===== config.mk =====
export PLATFORM = asap7
export DESIGN_NAME = store_block
export DESIGN_NICKNAME = d
export VERILOG_FILES = /design/src/rtl/cnn_mem_pkg.sv /design/src/rtl/block_packer.sv /design/src/rtl/store_block.sv
export SDC_FILE = /design/constraint.sdc
export NUM_CORES = 1
export LEC_CHECK = 0
export ABC_CLOCK_PERIOD_IN_PS = 860
export BUFFER_PORTS_ARGS = -buffer_cell BUFx2_ASAP7_75t_R
export CAP_MARGIN = 15
export CORE_AREA = 1 1 32.5 32.7
export CORNER = BC
export CTS_CLUSTER_SIZE = 12
export DETAILED_ROUTE_END_ITERATION = 10
export DIE_AREA = 0 0 33.5 33.7
export PLACE_DENSITY_LB_ADDON = 0.3
export SETUP_SLACK_MARGIN = 10.0
export SYNTH_ARGS = -nofsm -noshare
export SYNTH_HDL_FRONTEND = slang
export SYNTH_SLANG_ARGS = --single-unit
export TNS_END_PERCENT = 50

===== constraint.sdc =====
# times in ps, capacitances in fF
create_clock -name clk -period 860 [get_ports clk]
set_clock_uncertainty 10 [all_clocks]
set_input_delay 172 -clock clk [delete_from_list [all_inputs] [get_ports clk]]
set_output_delay 172 -clock clk [all_outputs]
set_load 10 [all_outputs]

===== src/rtl/cnn_mem_pkg.sv =====
// Shared constants, word/block types and the store FSM state encoding
// for the CNN memory mover blocks.
package cnn_mem_pkg;

    localparam int DATA_W    = 16;
    localparam int ADDR_W    = 16;
    localparam int BLOCK     = 25;
    localparam int BUF_DEPTH = 1024;

    localparam int RD_W    = $clog2(BUF_DEPTH);
    localparam int WORDS_W = RD_W + 1;
    localparam int SLOT_W  = $clog2(BLOCK);
    localparam int CNT_W   = $clog2(BLOCK + 1);

    typedef logic signed [DATA_W-1:0] word_t;
    typedef word_t [BLOCK-1:0] block_t;

    typedef enum logic [1:0] {IDLE, FETCH, WRITE, DONE} state_t;

endpackage


===== src/rtl/block_packer.sv =====
// BLOCK-slot pack register: clears between bursts, captures one word per
// write into an indexed slot, and derives the valid-word mask from a count.
module block_packer
    import cnn_mem_pkg::*;
(
    input  logic              clk,
    input  logic              reset,
    input  logic              clear,
    input  logic              wr_en,
    input  logic [SLOT_W-1:0] slot,
    input  word_t             wr_data,
    input  logic [CNT_W-1:0]  count,
    output block_t            data,
    output logic [BLOCK-1:0]  mask
);

    // Clearing before each burst leaves unwritten tail slots at zero.
    always_ff @(posedge clk) begin
        if (reset || clear) begin
            data <= '0;
        end else if (wr_en) begin
            data[slot] <= wr_data;
        end
    end

    always_comb begin
        mask = '0;
        for (int i = 0; i < BLOCK; i++) begin
            mask[i] = (CNT_W'(i) < count);
        end
    end

endmodule


===== src/rtl/store_block.sv =====
// Write-back mover: reads a size x size map from the local buffer and
// emits it to the DMA write port as BLOCK-word bursts.
module store_block
    import cnn_mem_pkg::*;
#(
    parameter int SIZE_W = 16
) (
    input  logic                    clk,
    input  logic                    reset,
    input  logic                    start,
    input  logic [SIZE_W-1:0]       size,
    input  logic [ADDR_W-1:0]       base_addr,
    output logic                    busy,
    output logic                    done,
    output logic                    src_rd_en,
    output logic [RD_W-1:0]         src_rd_addr,
    input  logic [DATA_W-1:0]       src_rd_data,
    output logic                    dma_wr_valid,
    input  logic                    dma_wr_ready,
    output logic [ADDR_W-1:0]       dma_wr_addr,
    output logic [BLOCK*DATA_W-1:0] dma_wr_data,
    output logic [BLOCK-1:0]        dma_wr_mask
);

    state_t              state, next_state;
    logic [WORDS_W-1:0]  words_q, rem;
    logic [CNT_W-1:0]    rd_cnt;
    logic [RD_W-1:0]     rd_idx;
    logic                cap_valid;
    logic [SLOT_W-1:0]   cap_slot;
    logic [ADDR_W-1:0]   burst_addr;

    logic [2*SIZE_W-1:0] prod;
    logic [WORDS_W-1:0]  words_in;
    logic [CNT_W-1:0]    burst_n;
    logic                accept, rd_fire, handshake, last_cap;
    block_t              pack_data;

    assign prod     = {{SIZE_W{1'b0}}, size} * {{SIZE_W{1'b0}}, size};
    assign words_in = (prod > (2*SIZE_W)'(BUF_DEPTH)) ? WORDS_W'(BUF_DEPTH)
                                                       : prod[WORDS_W-1:0];

    // Words in the current burst: a full block unless only a tail remains.
    assign burst_n   = (rem >= WORDS_W'(BLOCK)) ? CNT_W'(BLOCK) : CNT_W'(rem);
    assign accept    = (state == IDLE) && start;
    assign rd_fire   = (state == FETCH) && (rd_cnt < burst_n);
    assign handshake = (state == WRITE) && dma_wr_ready;
    assign last_cap  = cap_valid && (cap_slot == SLOT_W'(burst_n - CNT_W'(1)));

    assign busy         = (state == FETCH) || (state == WRITE);
    assign done         = (state == DONE);
    assign src_rd_en    = rd_fire;
    assign src_rd_addr  = rd_idx;
    assign dma_wr_valid = (state == WRITE);
    assign dma_wr_addr  = burst_addr;
    assign dma_wr_data  = pack_data;

    always_comb begin
        next_state = state;
        case (state)
            IDLE:  if (start) next_state = FETCH;
            FETCH: begin
                if (words_q == '0)  next_state = DONE;
                else if (last_cap)  next_state = WRITE;
            end
            WRITE: begin
                if (handshake)
                    next_state = (rem <= WORDS_W'(BLOCK)) ? DONE : FETCH;
            end
            DONE:  next_state = IDLE;
            default: next_state = IDLE;
        endcase
    end

    // Read data lands one cycle after the strobe, so the slot index is
    // delayed alongside a capture flag.
    always_ff @(posedge clk) begin
        if (reset) begin
            state      <= IDLE;
            words_q    <= '0;
            rem        <= '0;
            rd_cnt     <= '0;
            rd_idx     <= '0;
            cap_valid  <= 1'b0;
            cap_slot   <= '0;
            burst_addr <= '0;
        end else begin
            state     <= next_state;
            cap_valid <= rd_fire;
            cap_slot  <= rd_cnt[SLOT_W-1:0];
            if (accept) begin
                words_q    <= words_in;
                rem        <= words_in;
                rd_cnt     <= '0;
                rd_idx     <= '0;
                burst_addr <= base_addr;
            end else if (handshake) begin
                rem        <= rem - WORDS_W'(burst_n);
                rd_cnt     <= '0;
                burst_addr <= burst_addr + ADDR_W'(BLOCK);
            end else if (rd_fire) begin
                rd_cnt <= rd_cnt + CNT_W'(1);
                rd_idx <= rd_idx + RD_W'(1);
            end
        end
    end

    block_packer u_packer (
        .clk     (clk),
        .reset   (reset),
        .clear   (accept || handshake),
        .wr_en   (cap_valid),
        .slot    (cap_slot),
        .wr_data (src_rd_data),
        .count   (burst_n),
        .data    (pack_data),
        .mask    (dma_wr_mask)
    );

endmodule


==> results summary, run 1 <==
Leaving out fill and tap cells, the most frequent cells in the layout are 658 x INVx1_ASAP7_75t_R, 508 x BUFx2_ASAP7_75t_R, 460 x DFFHQNx1_ASAP7_75t_R, 429 x NAND2x1_ASAP7_75t_R, 421 x OA211x2_ASAP7_75t_R. The static leakage came out at 306 nW. By area the synthesized netlist is led by DFFHQNx1_ASAP7_75t_R 34%, OA211x2_ASAP7_75t_R 12%, NAND2x1_ASAP7_75t_R 9.5%, INVx1_ASAP7_75t_R 7.3%, FAx1_ASAP7_75t_R 5.8%. The half-perimeter wire length after placement is 7.37 mm. The initial core utilization is 0.396. Synthesis handed over a netlist of 3241 instances. The buffers inserted during post-CTS setup optimization is 0. In this run the power density over the cells is 9610 mW/mm^2.

After detailed routing, the number of remaining DRC violations is 0. The post-cts gate resize count came out at 0. The leading area contributor after synthesis is DFFHQNx1_ASAP7_75t_R. The number of cells on the critical path came out at 19. The most used cell along the critical path is FAx1_ASAP7_75t_R. In this run the cell area of the synthesized design comes to 393 um^2. The post-synthesis sequential element count is 460.

The total vias in the final route is 29000. The sequential fraction of the synthesis area is 0.341. The total M3 wirelength after detailed routing came out at 4.76 mm. Traced cell by cell, the critical path runs through BUFx2 -> BUFx3 -> AND2x2 -> XNOR2x2 -> XNOR2x2 -> FAx1 -> FAx1 -> FAx1 -> FAx1 -> OA21x2 -> OR2x2 -> AO221x1 -> AO21x1 -> AO32x1 -> OR2x2 -> AOI21x1 -> AND4x1 -> OA211x2 -> OA21x2. The worst setup path is of the in2reg kind. 507 I/O pins were placed. After clock tree synthesis, the clock-pin slew on the worst setup and hold paths is 11 ps.

The wire length the detailed router placed on M2 is 3.93 mm. The area of the placeable core is 993 um^2. The total power consumption of the routed design is 4.23 mW.

The slew at the pin closest to its max-slew limit came out at 241 ps. The count of maximum capacitance violations came out at 0. The final standard cell utilization of the core came out at 0.443.

The growth of design area from synthesis to finish came out at 11.8%. The number of antenna-violating nets in the routed design is 0. The required time of the critical path came out at 912 ps. The cell at the slowest stage of the critical path is FAx1_ASAP7_75t_R. The highest net fanout along the worst path came out at 12.

The sum of negative setup slack is 0 ps. For this run, the detailed router's first-pass iteration total came to 4. The fraction of final layout cells sized beyond drive strength 1 is 0.429. The first routing iteration left 717 violations. Once placement finished, the instance area stood at 425 um^2.

The post-layout minimum cycle time came out at 797 ps. Counting the fill cells in the layout gives 5107. For flop-to-flop paths, the worst setup slack is 417 ps. Leaving out fill and tap cells, the most frequent cell in the layout is INVx1_ASAP7_75t_R. The maximum number of pins on one net before global-route repair is 165. The number of distinct library cells after synthesis is 46.

The proportion of netlist area held by the largest area contributor is 0.341. The worst setup path is captured at a flip-flop. The share of the clock period used by the worst path is 0.927. The post-detailed-route via-to-cell ratio came out at 7.47. The data arrival time at the worst-slack endpoint is 849 ps. On the critical path the largest part of the delay comes from adder cells. The number of buffers on the longest clock path is 3. Across the VDD grid, the largest voltage drop is 8300 uV.

The remaining global-route overflow is 0. Wires add up to 10.2 mm. The number of rows in the core area came out at 117. The wire length on M4 is 1.24 mm. The wire length of the first global-routing pass is 15.0 mm. The count of endpoints failing hold in the final timing report was 0. Setup violations remaining at the end of the flow were counted as 0.

In the global route stage, overall resource usage came out at 0.105. For this run, the number of Yosys warnings is 1. The net count after synthesis is 3404. In the final design database the tool counted 3755 nets. Dividing the detail-routed wire length by the instance count gives 2.63 um. The number of buffers inserted during clock tree synthesis is 44.

The clock root buffer is BUFx8_ASAP7_75t_R. For this run, the top clock speed supported by timing is 1250 MHz. The design area came out at 440 um^2.

The max-slew violation count came out at 0. The number of global-route vias before repair is 25300. A synthesized cell averages 0.121 um^2. Counting flops with an async set or reset pin after synthesis yields a share of 0. The number of sinks handled by clock tree synthesis came out at 460. Routability-driven placement finished with a final weighted congestion of 0.558. In this design, the stage delay of the slowest critical-path cell is 106 ps.

The number of antenna repair diodes is 0. The clock reaches the later pin of the worst-skew pair after 76 ps. The number of levels the H-tree was split into came out at 2. Measured in cells, the most critical reg-to-reg path has a length of 6. Setup repair after global routing left no endpoint under its margin. The highest metal layer with signal wires is M5.

The total of hold buffers inserted after clock tree synthesis is 0. The most instantiated flip-flop cell in the synthesis netlist is DFFHQNx1_ASAP7_75t_R. The number of buffers and inverters on the critical path is 2. The number of I/O port buffers came out at 506.

The worst hold path cell count is 1. The flow ran to the end, and the final reports show no timing, DRC or antenna violations. Measured against its own limit, the worst slew margin works out to 0.247. The chip height came out at 33.7 um. The width of the die came out at 33.5 um. The floorplan die area came out at 0.00113 mm^2.

The type of element launching the critical path is an input pin. TritonCTS built the clock tree. In this run the worst hold path is classified as reg2reg.
## report_power, final
| group | switching (mW) | leakage (nW) | internal (mW) | total, mW |
|---|---|---|---|---|
| combinational | 1.33 | 216 | 1.27 | 2.59 |
| clock | 0.330 | 14.5 | 0.463 | 0.793 |
| sequential | 0.0124 | 75.8 | 0.825 | 0.838 |
| total | 1.67 | 306 | 2.56 | 4.23 |
## cell usage after synthesis, types with 17 or more instances
library cell          count
NOR2x1_ASAP7_75t_R       48
AND3x1_ASAP7_75t_R       57
AND4x1_ASAP7_75t_R       17
MAJx2_ASAP7_75t_R        60
OA21x2_ASAP7_75t_R       46
NAND2x1_ASAP7_75t_R     429
BUFx2_ASAP7_75t_R       221
XOR2x2_ASAP7_75t_R       51
XNOR2x2_ASAP7_75t_R     130
AND2x2_ASAP7_75t_R      188
INVx1_ASAP7_75t_R       658
DFFHQNx1_ASAP7_75t_R    460
OA211x2_ASAP7_75t_R     421
AO21x1_ASAP7_75t_R      119
OAI21x1_ASAP7_75t_R      24
OR3x1_ASAP7_75t_R        51
FAx1_ASAP7_75t_R        111
OR2x2_ASAP7_75t_R        34
## per-stage QoR
step	hold WS [ps]	instances	setup WS, ps
after global routing	34.3	3889	44.7
after detailed placement	31.8	3838	-14.0
final	32.2	3889	62.7
after CTS	32.2	3888	67.7
after floorplan	29.9	3241	10.0
after global placement	31.6	3838	-5.23
## worst reg2reg max path, stage delays in order, from the launching register on
cell and delay, ps:
DFFHQNx1_ASAP7_75t_R 50, INVx1_ASAP7_75t_R 16, OR3x1_ASAP7_75t_R 79, AND3x4_ASAP7_75t_R 70, BUFx6f_ASAP7_75t_R 63, BUFx16f_ASAP7_75t_R 33, OA211x2_ASAP7_75t_R 112
## state kept, by name (all words and copies together) (netlist names)
| register | cells |
|---|---|
| dma_wr_addr | 16 |
| src_rd_addr | 10 |
| rd_cnt | 5 |
| state | 2 |
| cap_slot | 5 |
| u_packer.data | 400 |
| rem | 11 |
| words_q | 10 |
| cap_valid | 1 |
## layout make-up
cell class	count	area (um^2)	area share
timing repair buffer	532	39.6	0.0901
clock inverter	3	0.977	0.00222
tap	293	8.54	0.0194
sequential	460	134	0.305
clock buffer	47	13.9	0.0315
inverter	659	28.9	0.0656
multi-input combinational	1895	214	0.486
## worst paths after layout
| kind | from | to |
|---|---|---|
| worst min register to register | words_q[10] | words_q[10] |
| worst max-delay path | size[11] | rem[7] |
| worst min-delay path | words_q[10] | words_q[10] |
| worst max register to register | state[1] | u_packer.data[62] |
## cells by family after synthesis
group                    synth area share
AO/OA/AOI/OAI                       0.195
buffers and inverters               0.116
XOR/XNOR                           0.0747
AND/OR/NAND/NOR                     0.196
adder cells (fa/ha/maj)            0.0776
flip-flops                          0.341
## per-layer routing
| layer | vias up | track usage |
|---|---|---|
| M2 | 16000 | 0.259 |
| M1 | 10800 | - |
| M7 | - | 0 |
| M3 | 1928 | 0.203 |
| M6 | 0 | 0 |
| M5 | 0 | 0.0191 |
| M4 | 315 | 0.0302 |
Note: power is estimated with default switching activity, not from simulation.
==> run 2: changes to the inputs <==
--- a/config.mk
+++ b/config.mk
@@ -5,7 +5,7 @@
 export SDC_FILE = /design/constraint.sdc
 export NUM_CORES = 1
 export LEC_CHECK = 0
-export ABC_CLOCK_PERIOD_IN_PS = 860
+export ABC_CLOCK_PERIOD_IN_PS = 829
 export BUFFER_PORTS_ARGS = -buffer_cell BUFx2_ASAP7_75t_R
 export CAP_MARGIN = 15
 export CORE_AREA = 1 1 32.5 32.7
@@ -13,6 +13,7 @@
 export CTS_CLUSTER_SIZE = 12
 export DETAILED_ROUTE_END_ITERATION = 10
 export DIE_AREA = 0 0 33.5 33.7
+export HOLD_SLACK_MARGIN = 15.0
 export PLACE_DENSITY_LB_ADDON = 0.3
 export SETUP_SLACK_MARGIN = 10.0
 export SYNTH_ARGS = -nofsm -noshare
==> constraint.sdc (replaced) <==
# times in ps, capacitances in fF
create_clock -name clk -period 829 [get_ports clk]
set_clock_uncertainty 10 [all_clocks]
set_input_delay 165.8 -clock clk [delete_from_list [all_inputs] [get_ports clk]]
set_output_delay 165.8 -clock clk [all_outputs]
set_load 10 [all_outputs]
==> run 2 against run 1 <==
Register-to-register slack worse by 17 ps. Clock-buffer cell count is 3 lower. Sequential share of layout area is 0.11 points lower. First-iteration DRC count is 1.4% higher. Clock power is 2% higher. Final area is 0.36% higher. Die area stayed put. Largest cell class unchanged. Setup slack better by 13 ps.
==> results summary, run 2 (synthesized netlist as in run 1, its figures left out) <==
The run finished with clean final reports. 507 I/O pins were placed. The area used by multi-input combinational logic is 214 um^2. The initial core utilization is 0.396. The worst hold path terminates at cap_slot[1]. The critical path is of the in2reg type. The remaining global-route overflow came out at 0.

The type of element launching the critical path is an input pin. The number of remaining DRC errors is 0. The required time of the critical path is 882 ps. The CTS tree is built.

The count of endpoints failing hold in the final timing report came out at 0. The longest individual stage delay on the worst path came out at 74 ps. The half-perimeter wire length after placement is 7.41 mm. The worst-case IR drop observed on VDD is 8530 uV. The detail route stage leaves a number of antenna-violating nets equal to 0. The number of I/O port buffers is 506. The number of flip-flops in the largest register is 400.

The worst reg-to-reg path cell count is 5. The area occupied by registers is 134 um^2. The buffers inserted during post-CTS setup optimization is 0. The die is 33.5 um wide. In this run the worst hold path is classified as reg2reg.

The final critical-path setup slack is 75.7 ps. The data arrival time at the worst-slack endpoint is 806 ps. The total power per unit cell area came out at 10100 mW/mm^2. The static leakage came out at 307 nW. The growth of design area from synthesis to finish is 12.2%. The worst setup path is captured at a flip-flop. The number of levels the H-tree was split into came out at 2. The routed layout has 29100 vias. The maximum achievable frequency came out at 1330 MHz. The first global-routing pass estimated 15.0 mm of wire. 0 antenna diodes ended up in the layout.

Dividing the detail-routed via count by the number of cells gives 7.45. The first-pass detailed-route iteration total is 4. The number of buffers inserted during clock tree synthesis came out at 44. The post-layout minimum cycle time came out at 753 ps.

The chip height is 33.7 um. Once placement completed, the tool counted placed cells totaling 3859. The worst relative slew slack is 0.270.

In this run the most critical hold path is launched from rd_cnt[1]. Clock-pin slew was measured on the worst setup and hold paths at 10 ps. Setup repair after global routing left no endpoint under its margin. The portion of total power attributed to the clock network is 0.181. The worst hold path cell count came out at 1. For this block, the initial DRC count from the detailed router was 727. Leaving out fill and tap cells, the most frequent cells in the layout are 658 x INVx1_ASAP7_75t_R, 506 x BUFx2_ASAP7_75t_R, 460 x DFFHQNx1_ASAP7_75t_R, 428 x NAND2x1_ASAP7_75t_R, 421 x OA211x2_ASAP7_75t_R. The final worst hold slack is 30.7 ps.

The area of the placeable core came out at 993 um^2. The post-layout instance count excluding filler cells is 3908. The max-slew violation count came to 0. The floorplan die area is 0.00113 mm^2.

The share of power burned in combinational logic is 0.624. Leaving out fill and tap cells, the most frequent cell in the layout is INVx1_ASAP7_75t_R. The register with the most flip-flops in the final layout is u_packer.data. The post-cts gate resize count came out at 0. The final setup violation count came out at 0. The reg-to-reg endpoint is u_packer.data[194].

The critical path goes through BUFx2 -> AND2x2 -> XNOR2x2 -> XNOR2x2 -> XNOR2x2 -> FAx1 -> INVx1 -> FAx1 -> INVx1 -> FAx1 -> INVx1 -> FAx1 -> AO22x1 -> OR3x1 -> AND2x2 -> NAND2x1 -> AND4x1 -> OR3x1 -> AND5x1 -> AND5x1 -> AND5x1 -> AND5x2 -> OA211x2 -> OA21x2. Of all nets on the critical path, the largest fanout is 14. Once placement finished, the instance area stood at 427 um^2. The launching point of the worst reg2reg path is state[1]. The number of rows in the core area came out at 117.

The share of power burned in registers is 0.195. The number of sinks handled by clock tree synthesis is 460. The net count of the finished layout is 3775.

The count of maximum capacitance violations came out at 0. The number of global-route vias before repair is 25200. The worst setup slack after placement came out at -1.03 ps. The total global routing track utilization came out at 0.105. The wire length reported by the detailed router came out at 10.3 mm. Of the cells placed in the final design, the portion with a size suffix greater than 1 is 0.433.

The number of fill cells came out at 5141. The worst-skew pair later-pin latency came out at 77 ps. The total of hold buffers inserted after clock tree synthesis came out at 0. The number of buffers on the longest clock path came out at 3. The internal power summed over all cells came out at 2.71 mW. The internal reg-to-reg setup slack came out at 400 ps.

The average detailed-routed wire length per instance came out at 2.63 um. The slew at the pin closest to its max-slew limit came out at 234 ps. The design area came out at 441 um^2. The share of the clock period used by the worst path is 0.909. The slowest stage of the critical path is the FAx1_ASAP7_75t_R cell. The maximum number of pins on one net before global-route repair is 136.

CTS placed an instance of BUFx8_ASAP7_75t_R at the clock tree root. The final weighted congestion in routability-driven placement is 0.571. The reported net switching power came out at 1.75 mW.

The total power consumption of the routed design came out at 4.46 mW. The most used cell along the critical path is FAx1_ASAP7_75t_R. Of the total power, the share spent switching nets is 0.393.
[run 2: through the flow]
stage          setup TNS, ps  utilization
5_1_grt                    0        0.445
3_3_place_gp          -0.205        0.430
2_1_floorplan              0            -
6_report                   0        0.445
3_5_place_dp           -2.02        0.430
4_1_cts                    0        0.445
[run 2: worst max-delay path, delay by kind of cell]
| kind | cells | cell delay [ps] |
|---|---|---|
| buffers and inverters | 4 | 67 |
| AND/OR/NAND/NOR | 10 | 224 |
| AO/OA/AOI/OAI | 3 | 94 |
| XOR/XNOR | 3 | 84 |
| adder cells (fa/ha/maj) | 4 | 163 |
[run 2: final cells by class]
| type | instances | area share |
|---|---|---|
| Multi-Input combinational cell | 1895 | 0.485 |
| Sequential cell | 460 | 0.304 |
| Timing Repair Buffer | 552 | 0.0934 |
| Inverter | 659 | 0.0654 |
| Clock buffer | 44 | 0.0303 |
| Tap cell | 293 | 0.0194 |
| Clock inverter | 5 | 0.00251 |
[run 2: how the worst max path moves through the flow]
stage          startpoint      to  slack (ps)  depth (start not counted)
5_1_grt           size[2]  rem[7]          60                         24
3_5_place_dp      size[2]  rem[7]          -1                         24
4_1_cts           size[2]  rem[7]          83                         24
3_3_place_gp      size[2]  rem[7]        -0.2                         24
2_1_floorplan     size[4]  rem[6]          10                         28
6_report          size[2]  rem[7]          76                         24
[run 2: layer usage]
metal,wire [um],share of wire,GRT usage,vias to the layer above
M1,-,-,-,10800
M2,3990,0.39,0.261,16100
M3,4790,0.47,0.205,1904
M4,1240,0.12,0.0289,324
M5,243,0.024,0.0175,2
M6,0,0,0,0
M7,0,0,0,-
[run 2: power by group through the flow]
stage | registers [mW] | clock network, mW | logic, mW
floorplan | 0.887 | 0 | 2.50
global placement | 0.892 | 0 | 2.79
detailed placement | 0.892 | 0 | 2.79
CTS | 0.870 | 0.813 | 2.79
global route | 0.869 | 0.840 | 2.91
finish | 0.869 | 0.808 | 2.78
==> run 3: changes to the inputs <==
--- a/config.mk
+++ b/config.mk
@@ -8,13 +8,16 @@
 export ABC_CLOCK_PERIOD_IN_PS = 829
 export BUFFER_PORTS_ARGS = -buffer_cell BUFx2_ASAP7_75t_R
 export CAP_MARGIN = 15
-export CORE_AREA = 1 1 32.5 32.7
+export CELL_PAD_IN_SITES_DETAIL_PLACEMENT = 0
+export CELL_PAD_IN_SITES_GLOBAL_PLACEMENT = 2
+export CORE_AREA = 1 1 33.8 34
 export CORNER = BC
 export CTS_CLUSTER_SIZE = 12
 export DETAILED_ROUTE_END_ITERATION = 10
-export DIE_AREA = 0 0 33.5 33.7
+export DIE_AREA = 0 0 34.8 35
 export HOLD_SLACK_MARGIN = 15.0
 export PLACE_DENSITY_LB_ADDON = 0.3
+export RECOVER_POWER = 100
 export SETUP_SLACK_MARGIN = 10.0
 export SYNTH_ARGS = -nofsm -noshare
 export SYNTH_HDL_FRONTEND = slang
==> run 3 against run 2 <==
Clock-buffer cell count stayed put. First-iteration DRC count is 13% higher. Cell count is 0.59% higher. Largest power group unchanged. Worst hold slack better by 1.5 ps. Critical path depth stayed put. Wire length is 6.6% higher. Clock power hardly changed. Die area is 7.9% higher. Register-to-register slack worse by 120 ps.
==> results summary, run 3 (synthesized netlist as in run 1, its figures left out) <==
The run finished with clean final reports. The critical path is of the in2reg type. 0 antenna diodes ended up in the layout.

The number of cells in the design after placement is 3882. The worst min-delay path endpoint is words_q[10]. The number of cells on the worst reg-to-reg path is 6. Across the whole layout, storage elements account for 134 um^2. The tightest min-delay check is of the reg2reg type. Total power for the finished layout comes to 4.52 mW. The number of antenna-violating nets in the routed design is 0.

The worst setup path is launched from an input pin. The total power per unit cell area came out at 10200 mW/mm^2. The number of global-route vias before repair is 25100. The startpoint identified for the worst register-to-register timing path is state[1]. Measured along the y axis, the die boundary spans 35 um. For the pin with the worst max-slew slack, the measured transition is 311 ps.

The I/O pin count came out at 507. The number of I/O port buffers came out at 506. The wire length reported by the detailed router is 10.9 mm. The final standard cell utilization of the core is 0.414. The number of sinks handled by clock tree synthesis is 460. The reg-to-reg endpoint is u_packer.data[200].

The worst setup slack after placement is -22.5 ps. The startpoint identified for the worst hold timing path is words_q[10]. The buffers inserted during post-CTS setup optimization is 0.

The first-pass detailed-route iteration total is 4. The share of power burned in combinational logic is 0.628. For the worst setup path, the data required time is 882 ps. The switching part of the total power came out at 0.392. The max-slew violation count is 0.

The layout has 5709 filler cells. The net total in the final layout is 3789. Excluding fillers, the count of instances in the completed layout stands at 3931.

In this run the power spent charging and discharging nets is 1.77 mW. The maximum number of pins on one net before global-route repair came out at 164. For this run, the top clock speed supported by timing is 1280 MHz. The average detailed-routed wire length per instance is 2.78 um. The count of endpoints failing hold in the final timing report came out at 0. The post-cts gate resize count is 0. The number of remaining DRC errors came out at 0. The worst relative slew slack is 0.0289. The register with the most flip-flops in the layout has 400 of them. The final weighted congestion in routability-driven placement came out at 0.561. The clock period could shrink to 780 ps. Of the total power, the clock network draws 0.179. The design area came out at 443 um^2. The tool flagged a number of max-cap violations equal to 0. The worst-skew pair later-pin latency came out at 76 ps. The clock input transition at the sequential cells of the worst setup and hold paths came out at 10 ps. The number of levels the H-tree was split into came out at 2. The total global routing track utilization came out at 0.104.

The initial core utilization is 0.368. The total vias in the final route came out at 29200. The analysis attributes to cell leakage a power of 309 nW. The wire length on M4 is 927 um.

The sum of negative setup slack is 0 ps. Detailed placement finished with a half-perimeter wire length of 7.79 mm. Along the worst hold path, the cell count comes to 1. The remaining global-route overflow came out at 0.

The total of hold buffers inserted after clock tree synthesis came out at 0. The iteration-0 DRC count of the detailed router came out at 818. Setup repair after global routing left no endpoint under its margin.

The maximum vdd ir drop is 9560 uV. The final worst hold slack came out at 32.2 ps. STA classifies the critical path endpoint as a flip-flop. After layout, the worst setup slack is 48.7 ps.

The share of power burned in registers is 0.192. In the final routing, the length of wire on M2 measures 4.71 mm. The die covers 0.00122 mm^2. Dividing the final minimum period by the clock period gives 0.941. The internal reg-to-reg setup slack came out at 284 ps. The library cell used most frequently in the layout, excluding fill and tap cells, is INVx1_ASAP7_75t_R. The register with the most flip-flops in the final layout is u_packer.data. The detailed router used layers up to and including M5.

The library cells used most frequently in the layout, excluding fill and tap cells, are 658 x INVx1_ASAP7_75t_R, 512 x BUFx2_ASAP7_75t_R, 460 x DFFHQNx1_ASAP7_75t_R, 428 x NAND2x1_ASAP7_75t_R, 421 x OA211x2_ASAP7_75t_R. For the worst setup path, the data arrival time is 833 ps. The tree is rooted in a BUFx8_ASAP7_75t_R. The post-detailed-route via-to-cell ratio came out at 7.43. The wire length of the first global-routing pass is 15.8 mm. Setup violations remaining at the end of the flow were counted as 0. The number of buffers inserted during clock tree synthesis came out at 44.

The number of rows in the core area came out at 121. The growth of design area from synthesis to finish came out at 12.6%. Of the cells placed in the final design, the portion with a size suffix greater than 1 is 0.434.

The internal power summed over all cells is 2.74 mW. The total area inside the core boundary comes to 0.00107 mm^2. The highest net fanout along the worst path came out at 12. The number of buffers on the longest clock path came out at 3. From left edge to right edge, the die measures 34.8 um. The total M3 wirelength after detailed routing is 4.99 mm.

The area used by multi-input combinational logic is 214 um^2. TritonCTS built the clock tree. The placement-stage cell area came out at 429 um^2.
run 3: cell count changes in the layout (fill, tap and decap cells not counted):
cell	delta
BUFx2_ASAP7_75t_R	+6
AND3x1_ASAP7_75t_R	+1
AND3x4_ASAP7_75t_R	-1
CKINVDCx5p33_ASAP7_75t_R	+1
INVx3_ASAP7_75t_R	-2
BUFx3_ASAP7_75t_R	+3
BUFx6f_ASAP7_75t_R	+5
run 3: worst max-delay path by stage:
stage,start,endpoint,slack [ps],depth (start not counted)
2_1_floorplan,size[4],rem[6],10,28
3_3_place_gp,size[5],rem[6],-26,24
3_5_place_dp,size[5],rem[6],-23,24
4_1_cts,size[5],words_q[0],61,24
5_1_grt,size[5],rem[6],23,24
6_report,size[5],rem[6],49,24
run 3: power groups by stage:
stage	combinational (mW)	clock (mW)	sequential, mW
global route	2.97	0.845	0.868
detailed placement	2.86	0	0.892
floorplan	2.50	0	0.887
CTS	2.86	0.818	0.870
global placement	2.86	0	0.893
finish	2.84	0.810	0.869
run 3: layout make-up:
cell class / instances / share of cell area
clock buffer: 44 / 0.0302
multi-input combinational: 1895 / 0.483
clock inverter: 4 / 0.00290
tap: 303 / 0.0199
sequential: 460 / 0.303
timing repair buffer: 566 / 0.0962
inverter: 659 / 0.0651
run 3: per-layer routing:
metal	track usage	vias to the layer above
M5	0.0184	0
M3	0.199	1581
M6	0	0
M1	-	10800
M2	0.264	16400
M7	0	-
M4	0.0287	341
run 3: worst max-delay path: stages:
cell                 delay [ps]
BUFx2_ASAP7_75t_R            21
BUFx2_ASAP7_75t_R            25
NAND2x1_ASAP7_75t_R          15
FAx1_ASAP7_75t_R             66
FAx1_ASAP7_75t_R             43
INVx1_ASAP7_75t_R            15
FAx1_ASAP7_75t_R             32
INVx1_ASAP7_75t_R            15
FAx1_ASAP7_75t_R             29
INVx1_ASAP7_75t_R            13
FAx1_ASAP7_75t_R             46
INVx1_ASAP7_75t_R            14
FAx1_ASAP7_75t_R             66
XOR2x2_ASAP7_75t_R           35
AND2x2_ASAP7_75t_R           18
AO221x1_ASAP7_75t_R          23
AO221x1_ASAP7_75t_R          23
AO21x1_ASAP7_75t_R           15
AO32x1_ASAP7_75t_R           26
OR2x2_ASAP7_75t_R            19
AOI21x1_ASAP7_75t_R          14
AND4x1_ASAP7_75t_R           23
OA211x2_ASAP7_75t_R          33
OA21x2_ASAP7_75t_R           24
